File: src/rtl/mano_seq_timer_pkg.sv
// mano_seq_timer_pkg
//   Shared definitions for the MANO timing-sequence generator:
//   controller FSM encodings and default SC geometry.
//   No ports (package).
package mano_seq_timer_pkg;

   localparam int SEQ_WIDTH_DEF = 4;
   localparam int MAX_T_DEF     = 15;

   typedef enum logic [1:0] {
      SEQ_ST_RUN    = 2'b00,
      SEQ_ST_HALTED = 2'b01,
      SEQ_ST_STEP   = 2'b10
   } seq_state_t;

endpackage

File: src/rtl/mano_t_decoder.sv
// mano_t_decoder
//   Binary-to-one-hot decoder. Shared by the timing-signal bus and the
//   instruction-opcode decode path.
// Ports:
//   sel  in  SEQ_WIDTH       binary select
//   t    out 2**SEQ_WIDTH    one-hot output, bit sel high
module mano_t_decoder #(
   parameter int SEQ_WIDTH = 4
) (
   input  logic [SEQ_WIDTH-1:0]    sel,
   output logic [2**SEQ_WIDTH-1:0] t
);

   for (genvar gi = 0; gi < 2**SEQ_WIDTH; gi++) begin : g_dec
      assign t[gi] = (sel == SEQ_WIDTH'(gi));
   end

endmodule

File: src/rtl/mano_seq_timer.sv
// mano_seq_timer
//   MANO timing-sequence generator: sequence counter SC with clear/load,
//   wrap-or-saturate at MAX_T, one-hot T bus, and a RUN/HALTED/STEP
//   controller.
// Ports:
//   clk       in   clock, rising edge
//   rst       in   synchronous active-high reset
//   en        in   count enable (used in RUN)
//   clr       in   SC <- 0 (highest priority after rst)
//   ld        in   SC <- ld_val
//   ld_val    in   load value
//   halt      in   request HALTED
//   start     in   request RUN (beats halt)
//   step_req  in   single-step request, acted on at its rising edge
//   sc        out  sequence count
//   t         out  one-hot decode of sc
//   tc        out  sc == MAX_T
//   running   out  controller in RUN
//   step_ack  out  pulse in the cycle after a STEP cycle
//   ovf       out  sticky wrap/saturate flag (only with MANO_SEQ_OVF_EN)
// Build option: define MANO_SEQ_OVF_EN to add the ovf output.
module mano_seq_timer
   import mano_seq_timer_pkg::*;
#(
   parameter int SEQ_WIDTH = SEQ_WIDTH_DEF,
   parameter int MAX_T     = MAX_T_DEF,
   parameter bit WRAP_MODE = 1'b1
) (
   input  logic                    clk,
   input  logic                    rst,
   input  logic                    en,
   input  logic                    clr,
   input  logic                    ld,
   input  logic [SEQ_WIDTH-1:0]    ld_val,
   input  logic                    halt,
   input  logic                    start,
   input  logic                    step_req,
   output logic [SEQ_WIDTH-1:0]    sc,
   output logic [2**SEQ_WIDTH-1:0] t,
   output logic                    tc,
   output logic                    running,
   output logic                    step_ack
`ifdef MANO_SEQ_OVF_EN
   ,
   output logic                    ovf
`endif
);

   localparam logic [SEQ_WIDTH-1:0] MAX_SC = SEQ_WIDTH'(MAX_T);

   seq_state_t           state_reg, state_next;
   logic [SEQ_WIDTH-1:0] sc_reg, sc_next;
   logic                 step_prev_reg;
   logic                 step_ack_reg;
   logic                 step_rise;
   logic                 inc;
   logic                 at_max;

   assign step_rise = step_req & ~step_prev_reg;
   assign at_max    = (sc_reg == MAX_SC);

   // Controller next state and increment qualifier
   always_comb begin
      state_next = state_reg;
      inc        = 1'b0;
      case (state_reg)
         SEQ_ST_RUN: begin
            inc = en;
            if (halt) state_next = SEQ_ST_HALTED;
         end
         SEQ_ST_HALTED: begin
            if (step_rise) state_next = SEQ_ST_STEP;
         end
         SEQ_ST_STEP: begin
            inc        = 1'b1;
            state_next = SEQ_ST_HALTED;
         end
         default: state_next = SEQ_ST_RUN;
      endcase
      if (start) state_next = SEQ_ST_RUN;
   end

   // SC next value: clr > ld > inc > hold. Values above MAX_T (only
   // reachable by load) simply count on modulo 2**SEQ_WIDTH.
   always_comb begin
      sc_next = sc_reg;
      if (clr) begin
         sc_next = '0;
      end else if (ld) begin
         sc_next = ld_val;
      end else if (inc) begin
         if (at_max) sc_next = WRAP_MODE ? '0 : MAX_SC;
         else        sc_next = sc_reg + 1'b1;
      end
   end

   always_ff @(posedge clk) begin
      if (rst) begin
         state_reg     <= SEQ_ST_RUN;
         sc_reg        <= '0;
         step_prev_reg <= 1'b0;
         step_ack_reg  <= 1'b0;
      end else begin
         state_reg     <= state_next;
         sc_reg        <= sc_next;
         step_prev_reg <= step_req;
         // Acknowledge lands with the post-step sc, even if clr/ld won.
         step_ack_reg  <= (state_reg == SEQ_ST_STEP);
      end
   end

`ifdef MANO_SEQ_OVF_EN
   logic ovf_reg;

   always_ff @(posedge clk) begin
      if (rst || clr) begin
         ovf_reg <= 1'b0;
      end else if (!ld && inc && at_max) begin
         ovf_reg <= 1'b1;
      end
   end

   assign ovf = ovf_reg;
`endif

   mano_t_decoder #(
      .SEQ_WIDTH(SEQ_WIDTH)
   ) u_t_decoder (
      .sel(sc_reg),
      .t  (t)
   );

   assign sc       = sc_reg;
   assign tc       = at_max;
   assign running  = (state_reg == SEQ_ST_RUN);
   assign step_ack = step_ack_reg;

endmodule

File: config.mk
export PLATFORM = ihp-sg13g2
export DESIGN_NAME = mano_seq_timer
export DESIGN_NICKNAME = d
export VERILOG_FILES = /design/src/rtl/mano_seq_timer_pkg.sv /design/src/rtl/mano_t_decoder.sv /design/src/rtl/mano_seq_timer.sv
export SDC_FILE = /design/constraint.sdc
export NUM_CORES = 1
export LEC_CHECK = 0
export BUFFER_PORTS_ARGS = -buffer_cell sg13g2_buf_2
export CORE_AREA = 25 25 88 91
export CTS_CLUSTER_SIZE = 8
export DETAILED_ROUTE_END_ITERATION = 10
export DIE_AREA = 0 0 113 116
export HOLD_SLACK_MARGIN = 0.12
export PLACE_DENSITY = 0.62
export SYNTH_ARGS = -nofsm -noshare
export SYNTH_HDL_FRONTEND = slang
export SYNTH_SLANG_ARGS = --single-unit
File: constraint.sdc
create_clock -name clk -period 0.8 [get_ports clk]
set_input_delay 0.24 -clock clk [delete_from_list [all_inputs] [get_ports clk]]
set_output_delay 0.24 -clock clk [all_outputs]
set_load 0.01 [all_outputs]
Yosys cells after proc, flatten, opt, wreduce, memory -nomap -nowiden:

Index checks and enable logic that the tools add are counted.

* add/sub/neg operators: 1
* equality and inequality tests: 19
* mux-type cells: 7
* bitwise gates (word level): 2
* reduce and logical (&&, ||, !) cells: 6

Operator list (number)
* equality test 4 bit, second input constant: 8
* equality test 4 x 3 -> 1 bit, second input constant: 4
* 2-to-1 mux 4 bit: 3
* equality test 4 x 2 -> 1 bit, second input constant: 2
* one-hot mux 2 bit (3 select lines): 1
* adder 4 x 1 -> 4 bit, second input constant: 1
* equality test 4 x 1 -> 1 bit, second input constant: 1
* zero test 4 bit: 1
* 2-to-1 mux 2 bit: 2
* inequality test 2 bit, second input constant: 2
* OR reduction 2 bit: 2
* equality test 2 x 1 -> 1 bit, second input constant: 1
* equality test 2 bit, second input constant: 1
* zero test 2 bit: 1
* one-hot mux 1 bit (2 select lines): 1
* AND reduction 2 bit: 1
* nonzero test 2 bit: 1
* bitwise AND 1 bit: 1
* inverter 1 bit: 1

* bits in registers: 8
* input port bits: 12
* output and inout bits: 23
* word-level logic and storage cells: 39

Depth between registers and ports, before layout:

Gate-level depths: netlist of run 1.

* depth in word-level cells: 4
* gate-level depth with buffers: 5
* mapped depth without buffers: 4

Modules after synthesis:

Synthesis of run 1 repeated with hierarchy kept, for this count alone.

* cell total of the unflattened synthesis: 67
* area total of the unflattened synthesis: 976.1 µm²

By module, submodules not included
* mano_seq_timer: times used 1, cells an instance 45, area an instance 736.6 µm², seq. area each 391.9 µm²
* mano_t_decoder: times used 1, cells an instance 22, area an instance 239.5 µm², seq. area each 0.0 µm²

Least setup slack after synthesis of run 1:

Ideal clock, no wire load.

* path type: register to output
* from: register sc_reg[0], in the netlist sc[0]
* to: output port t[15]
* data arrival time: 0.647 ns
* data required time: 0.560 ns
* slack: -0.087 ns
* cell stages (with the launch flop): 5
* buffers on the path: 2
* cell sequence: dfrbpq_1 buf_16 nand2_2 nor2_1 buf_1

* word-level cells in the longest chain between the ends: 1

RTL lines
* start: declaration: line mano_seq_timer.sv:52 `logic [SEQ_WIDTH-1:0] sc_reg, sc_next;`
* start signal: assignment: line mano_seq_timer.sv:105 `sc_reg <= sc_next;`
* equality test 4 bit
* end: declaration: line mano_seq_timer.sv:39 `output logic [2**SEQ_WIDTH-1:0] t,`

Every way passes these cells.

Worst setup path after layout of run 1:

* from: register sc_reg[2], in the netlist sc[2]
* to: output port t[3]

* word-level cells in the longest chain between the ends: 1

RTL lines
* equality test 4 x 2 -> 1 bit: line mano_t_decoder.sv:15 `assign t[gi] = (sel == SEQ_WIDTH'(gi));`

Every way passes these cells.

==> results_dict.tcl, run 1 <==
set metrics [dict create \
    status "finished, violations left" \
    violations "negative setup slack" \
    grt_pass1_wl_mm 4.64 \
    ir_drop_mv 2.86 \
    via_per_inst 5.01 \
    setup_violations 22 \
    p_int_mw 0.708 \
    required_ns 0.56 \
    switching_share_pct 19.2 \
    power_density_nw_per_um2 543 \
    yosysWarnings 1 \
    startpoint "sc[2]" \
    period_needed_ns 0.992 \
    cts_buffers 3 \
    holdPathEnd "state_reg[0]" \
    ant_nets 0 \
    dieArea_um2 13100 \
    ys_seq_elements 8 \
    vias 646 \
    whs_ns 0.211 \
    drv_fanout 0 \
    cts_sinks 8 \
    slowest_stage "dfrbpq_2" \
    grt_usage_pct 3.30 \
    grt_remaining_overflow 0 \
    rows 17 \
    drv_cap 0 \
    yosysSeqAreaShare_pct 37.2 \
    htree_num_levels 1 \
    hold_path_startpoint "start" \
    regToRegSetupSlack_ns -0.08 \
    fin_cells 129 \
    drt-total-wl_mm 3.11 \
    switchingPower_mw 0.169 \
    slew_violations 0 \
    worst_path_most_repeated_cell "buf_2" \
    fill_cells 265 \
    first_pass_iters 4 \
    tightest_slew_ns 0.173 \
    synthCells 70 \
    crit_type "reg -> out" \
    drc 0 \
    tns_ns -2.68 \
    fin_ws_ns -0.192 \
    grt_pass1_vias 682 \
    fin_skew_ns 0.000435 \
    combPwrFrac_pct 17.4 \
    gp_congestion 0.590 \
    reg2reg_from "sc[3]" \
    avgSynthCellArea_um2 15.1 \
    arrival_ns 0.75 \
    initialDrtViolationCount 54 \
    post-route-util_pct 40.3 \
    clock_latency_ns 0.15 \
    holdBufCountCts 0 \
    hold_class "in -> reg" \
    drive_above_1_share_pct 57.4 \
    fmax_mhz 1010 \
    cts_buffer_depth 2 \
    area_growth_pct 53.2 \
    placedCellCount 121 \
    path_cells "nand2b_2, buf_2, nor2_1, buf_2" \
    largest_reg_flops 4 \
    hold_violations 0 \
    dpl.hpwl_mm 2.64 \
    seqPwrFrac_pct 65.1 \
    layout.nets 143 \
    leakagePower_nw 158 \
    end_kind "primary output" \
    reg2reg_depth 5 \
    clk_pin_slew_worst_paths_ns 0.04 \
    n_antenna_cell 0 \
    dieHeight_um 116 \
    cp_max_fo 5 \
    syn_area_um2 1050 \
    synth_cell_type_count 22 \
    wl_per_cell_um 24.1 \
    antenna_found_initial 0 \
    grt_max_degree 9 \
    cts_root_buf "buf_2" \
    portBuffers 34 \
    rsz0062_at_grt "true" \
    cts_tree "built" \
    io_pins 35 \
    hold_depth 2 \
    clock_power_share_pct 17.5 \
    slew-limit-headroom_pct 93.1 \
    fp.coreArea_um2 4010 \
    cp-start-kind "flip-flop" \
    crit-reg2reg-capture "sc[3]" \
    cpPeakStageDelay_ns 0.21 \
    die_x_um 113 \
    taps 0 \
    finalCritPeriodShare_pct 124 \
    start_util_pct 26.3 \
]
## cells in the mapped netlist (all sizes together)
library cell	count	area share, %
nor2	13	9.3
nor2b	2	1.7
nand2	6	4.8
buf	4	12
a21oi	6	5.7
a21o	1	1.2
nand2b	4	4.0
nor4	2	2.1
dfrbpq	8	37
nor3	11	12
o21ai	3	2.6
a22oi	1	1.0
inv	5	2.6
xnor2	3	4.1
tiehi	1	0.69
## power by group through the flow
stage               sequential [mW]  combinational, mW  clock (mW)
floorplan                     0.575             0.0812           0
global placement              0.575              0.127           0
detailed placement            0.576              0.130           0
CTS                           0.569              0.141       0.161
global route                  0.571              0.168       0.183
finish                        0.571              0.152       0.154
## cell families after synthesis
kind of cell           count (synthesis)  share of synthesized area, %
flip-flops                             8                          37.2
AO/OA/AOI/OAI                         11                          10.5
other                                  1                         0.688
buffers and inverters                  9                          14.1
AND/OR/NAND/NOR                       38                          33.4
XOR/XNOR                               3                          4.13
## cells in the final DEF, fill, tap and decap left out, types with 2 or more instances in the layout
| cell | n |
|---|---|
| nor2_1 | 5 |
| o21ai_1 | 3 |
| tiehi | 8 |
| xnor2_1 | 3 |
| nand2_1 | 2 |
| a21oi_1 | 5 |
| buf_1 | 12 |
| dfrbpq_2 | 4 |
| buf_8 | 2 |
| nor2_2 | 8 |
| nand2_2 | 4 |
| nand2b_2 | 3 |
| nor3_1 | 2 |
| buf_4 | 2 |
| buf_2 | 40 |
| inv_1 | 5 |
| nor2b_1 | 2 |
| nor3_2 | 9 |
| dfrbpq_1 | 4 |
## stage by stage
step	power (mW)	area, um^2	setup WS [ns]
5_1_grt	0.922	1610	-0.253
4_1_cts	0.871	1540	-0.179
2_1_floorplan	0.657	1120	-0.00536
3_5_place_dp	0.706	1430	-0.0506
6_report	0.877	1610	-0.192
3_3_place_gp	0.702	1430	-0.0163
## layer usage
| layer | global-route usage [%] | vias to the layer above | wire length [um] |
|---|---|---|---|
| Metal2 | 7.45 | 297 | 1490 |
| Metal5 | 0 | - | 0 |
| Metal3 | 5.88 | 4 | 1610 |
| Metal4 | 0 | 0 | 7 |
| Metal1 | - | 345 | - |
## worst max path at each step
stage	endpoint	slack, ns	cells after the start
2_1_floorplan	t[15]	-0.005	4
3_3_place_gp	t[0]	-0.02	3
3_5_place_dp	sc[3]	-0.05	5
4_1_cts	t[11]	-0.18	4
5_1_grt	t[3]	-0.25	4
6_report	t[3]	-0.19	4
## layout make-up
class | count | area, um^2 | share of cell area [%]
repair buffers | 53 | 499 | 30.9
tie cells | 8 | 58.1 | 3.60
inverters | 5 | 27.2 | 1.69
multi-input cells | 52 | 604 | 37.4
clock buffers | 3 | 27.2 | 1.69
flip-flops and latches | 8 | 399 | 24.7
## critical path: cells and delay by family, from the launching register on
kind,cells,cell delay [ns]
and+or+nand+nor,2,0.19
DFF,1,0.21
buffers and inverters,2,0.20
## timing repair
item                                    in CTS  in global routing
setup buffers                                6                  3
pin swaps                                    5                  2
gates resized for setup                     11                 11
endpoints found under the hold margin        0                  0
endpoints found under the setup margin      23                 24
Power figures use the tool's default switching activity.
==> run 2, diff against run 1 <==
CELL_PAD_IN_SITES_DETAIL_PLACEMENT = 1   (was unset)
CELL_PAD_IN_SITES_GLOBAL_PLACEMENT = 2   (was unset)
CORE_AREA = unset   (was 25 25 88 91)
CORE_MARGIN = 25   (was unset)
CORE_UTILIZATION = 24   (was unset)
DIE_AREA = unset   (was 0 0 113 116)
PLACE_DENSITY = 0.85   (was 0.62)
==> results_dict.tcl, run 2 (synthesis gave the netlist of run 1 again) <==
set metrics [dict create \
    drv_fanout 0 \
    finalCritPeriodShare_pct 126 \
    crit_type "reg -> out" \
    violations "negative setup slack" \
    power_density_nw_per_um2 535 \
    cts_tree "built" \
    ant_nets 0 \
    crit-reg2reg-capture "sc[3]" \
    cp_max_fo 6 \
    regToRegSetupSlack_ns -0.09 \
    rows 17 \
    portBuffers 34 \
    grt_pass1_vias 732 \
    fin_cells 139 \
    drc 0 \
    largest_reg_flops 4 \
    fin_ws_ns -0.209 \
    io_pins 35 \
    first_pass_iters 3 \
    setup_violations 24 \
    post-route-util_pct 39.8 \
    start_util_pct 24.9 \
    fin_skew_ns 0.00264 \
    fill_cells 331 \
    grt_remaining_overflow 0 \
    dieArea_um2 13500 \
    holdPathEnd "state_reg[1]" \
    drt-total-wl_mm 3.58 \
    clk_pin_slew_worst_paths_ns 0.05 \
    gp_congestion 0.558 \
    status "finished, violations left" \
    hold_violations 0 \
    placedCellCount 124 \
    slew_violations 0 \
    grt_pass1_wl_mm 5.06 \
    fmax_mhz 991 \
    dpl-instance-area_um2 1440 \
    antenna_found_initial 0 \
    wl_per_cell_um 25.8 \
    multi_input_area_um2 611 \
    layout.nets 153 \
    hold_depth 2 \
    rsz0062_at_grt "true" \
    hold_class "in -> reg" \
    final_cell_mix "buf_2, buf_1, nor2_2" \
    final_common_cell "buf_2" \
    htree_num_levels 1 \
    vias 700 \
    area_growth_pct 59.4 \
    tns_ns -3.52 \
    required_ns 0.56 \
    tightest_slew_ns 0.177 \
    cts_buffer_depth 2 \
    via_per_inst 5.04 \
    grt_max_degree 9 \
    cts_buffers 3 \
    slew-limit-headroom_pct 92.9 \
    cp-start-kind "flip-flop" \
    end_kind "primary output" \
    initialDrtViolationCount 37 \
    hold_path_startpoint "start" \
    arrival_ns 0.77 \
    period_needed_ns 1.01 \
    grt_usage_pct 3.39 \
    ir_drop_mv 6.86 \
    leakagePower_nw 153 \
    die_x_um 116 \
    dieHeight_um 116 \
    dpl.hpwl_mm 2.80 \
    reg2reg_from "sc[0]" \
    cts_root_buf "buf_2" \
    drv_cap 0 \
    sequential_cell_area_um2 399 \
    whs_ns 0.215 \
    design_area_um2 1680 \
    clock_latency_ns 0.15 \
    reg2reg_depth 6 \
    taps 0 \
    drive_above_1_share_pct 56.8 \
    fp.coreArea_um2 4230 \
    cts_sinks 8 \
    n_antenna_cell 0 \
]
==> run 2: timing repair <==
action,in CTS,in global routing
endpoints found under the hold margin,0,0
setup buffers,11,5
hold buffers,0,0
endpoints found under the setup margin,24,27
resized for setup,12,18
cloned,0,0
pin swaps,8,8
==> run 2: per-layer routing <==
| metal | wire [um] | share of wire [%] | track usage, % |
|---|---|---|---|
| Metal3 | 1580 | 44 | 5.64 |
| Metal4 | 23 | 0.64 | 0 |
| Metal5 | 0 | 0 | 0 |
| Metal2 | 1980 | 55 | 8.22 |
==> run 2: how the worst max path moves through the flow <==
stage	startpoint	to	slack [ns]
final	sc[1]	t[10]	-0.21
after global routing	sc[3]	t[10]	-0.27
after CTS	sc[2]	t[1]	-0.20
after detailed placement	sc[1]	t[8]	-0.05
after global placement	sc[1]	t[8]	-0.02
after floorplan	sc[1]	t[15]	-0.005
==> run 2: power by group <==
part	total [mW]	internal (mW)	switching, mW
clock	0.164	0.0743	0.0893
sequential	0.569	0.558	0.0112
combinational	0.166	0.0807	0.0849
total	0.898	0.713	0.185
==> run 2: metrics by stage <==
step,setup slack (ns),power (mW)
6_report,-0.209,0.898
2_1_floorplan,-0.00536,0.657
3_3_place_gp,-0.0241,0.702
4_1_cts,-0.203,0.885
3_5_place_dp,-0.0515,0.707
5_1_grt,-0.273,0.939
==> run 2: final cells by class <==
type / count / share of cell area, %
tie cells: 8 / 3.46
multi-input cells: 52 / 36.4
flip-flops and latches: 8 / 23.8
inverters: 5 / 1.73
clock buffers: 3 / 1.62
repair buffers: 63 / 33.0
==> run 2: critical path, stage by stage, from the launching register on <==
cell and delay, ns:
dfrbpq_2 0.22, buf_1 0.09, nand2_2 0.11, nor3_2 0.09, buf_2 0.11
==> run 3, diff against run 2 <==
PLACE_DENSITY = unset   (was 0.85)
PLACE_DENSITY_LB_ADDON = 0.1   (was unset)
==> results_dict.tcl, run 3 (synthesis gave the netlist of run 1 again) <==
set metrics [dict create \
    final_common_cell "buf_2" \
    drv_cap 0 \
    wl_metal4_um 12 \
    cts_tree "built" \
    clock_latency_ns 0.16 \
    grt_pass1_wl_mm 4.92 \
    clk_pin_slew_worst_paths_ns 0.05 \
    area_growth_pct 56.3 \
    path_cells "buf_2, buf_1, nor3_2, buf_2" \
    drive_above_1_share_pct 56.1 \
    switching_share_pct 20.8 \
    gp_congestion 0.492 \
    arrival_ns 0.75 \
    n_antenna_cell 0 \
    ant_nets 0 \
    cp-start-kind "flip-flop" \
    leakagePower_nw 157 \
    layout.nets 146 \
    taps 0 \
    crit_buf_inv 3 \
    rsz0062_at_grt "true" \
    slowest_stage "dfrbpq_2" \
    drc 0 \
    hold_class "in -> reg" \
    cts_buffers 3 \
    vias 649 \
    final_cell_mix "buf_2, buf_1, nor3_2" \
    fmax_mhz 1010 \
    wl_metal3_mm 1.40 \
    required_ns 0.56 \
    fin_ws_ns -0.186 \
    cts_buffer_depth 2 \
    seqPwrFrac_pct 63.0 \
    antenna_found_initial 0 \
    holdPathEnd "state_reg[0]" \
    cpPeakStageDelay_ns 0.21 \
    wl_per_cell_um 24.9 \
    grt_usage_pct 3.38 \
    design_area_um2 1650 \
    slew-limit-headroom_pct 92.7 \
    regToRegSetupSlack_ns -0.05 \
    tightest_slew_ns 0.183 \
    pre_cts_slack_ns -0.0515 \
    rows 17 \
    largest_reg_flops 4 \
    combPwrFrac_pct 17.9 \
    htree_num_levels 1 \
    drt-total-wl_mm 3.29 \
    fp.coreArea_um2 4230 \
    finalCritPeriodShare_pct 123 \
    reg2reg_depth 6 \
    status "finished, violations left" \
    switchingPower_mw 0.187 \
    cp_num_cells 4 \
    io_pins 35 \
    portBuffers 34 \
    drv_fanout 0 \
    wl_metal2_mm 1.87 \
    hold_violations 0 \
    cp_max_fo 5 \
    grt_pass1_vias 714 \
    dieHeight_um 116 \
    slew_violations 0 \
    crit_type "reg -> out" \
    grt_max_degree 8 \
    start_util_pct 24.9 \
    setup_violations 23 \
    cts_root_buf "buf_2" \
    crit-reg2reg-capture "sc[3]" \
    end_kind "primary output" \
    worst_path_most_repeated_cell "buf_2" \
    grt_remaining_overflow 0 \
    cts_sinks 8 \
    period_needed_ns 0.986 \
    clock_power_share_pct 19.0 \
    ir_drop_mv 8.55 \
    initialDrtViolationCount 48 \
    reg2reg_from "sc[1]" \
    die_x_um 116 \
    violations "negative setup slack" \
    dpl-instance-area_um2 1430 \
    first_pass_iters 4 \
    dpl.hpwl_mm 2.68 \
    hold_depth 2 \
    power_density_nw_per_um2 548 \
    via_per_inst 4.92 \
    path_delay_family "buffers and inverters" \
    p_int_mw 0.715 \
    dieArea_um2 13500 \
    hold_path_startpoint "start" \
    fin_skew_ns 0.00223 \
]
[run 3: stage by stage]
step           hold WS (ns)  total power [mW]  utilization [%]  std cells  setup TNS [ns]
3_5_place_dp          0.323             0.709             33.8        121          -0.285
3_3_place_gp          0.328             0.709             33.8        121          -0.231
4_1_cts               0.192             0.903             37.5        130           -3.30
6_report              0.199             0.903             39.0        132           -3.02
2_1_floorplan         0.293             0.657                -         77        -0.00669
5_1_grt               0.189             0.949             39.0        132           -4.48
[run 3: how the worst max path moves through the flow]
stage | startpoint | to
2_1_floorplan | sc[1] | t[15]
3_3_place_gp | sc[1] | t[9]
3_5_place_dp | sc[1] | t[9]
4_1_cts | sc[2] | t[1]
5_1_grt | sc[1] | t[2]
6_report | sc[1] | t[5]
[run 3: power by group through the flow]
stage          registers [mW]  clock network [mW]  logic (mW)
2_1_floorplan           0.575                   0      0.0812
3_3_place_gp            0.577                   0       0.132
3_5_place_dp            0.577                   0       0.131
4_1_cts                 0.568               0.181       0.153
5_1_grt                 0.569               0.201       0.179
6_report                0.569               0.172       0.162
[run 3: timing repair]
item | in CTS | in global routing
pin swaps | 3 | 2
hold buffers | 0 | 0
gates cloned | 0 | 0
setup buffers | 7 | 3
endpoints found under the setup margin | 24 | 25
resized for setup | 15 | 10
[run 3: worst register-to-register path: stages, from the launching register on]
cell      delay (ns)
dfrbpq_2        0.22
buf_1           0.09
nand2b_2        0.09
buf_2           0.10
nor3_2          0.09
a22oi_1         0.08
a21oi_2         0.08
[run 3: layout make-up]
class	instances	area, um^2
sequential	8	401
multi-input combinational	52	586
inverter	5	27.2
tie	8	58.1
fill	330	2580
clock buffer	3	27.2
timing repair buffer	56	548
[run 3: routing by layer]
layer,up-vias,GRT usage [%],part of all wire [%]
Metal1,352,-,-
Metal2,293,8.96,57
Metal3,4,5.02,43
Metal4,0,0,0.36
Metal5,-,0,0
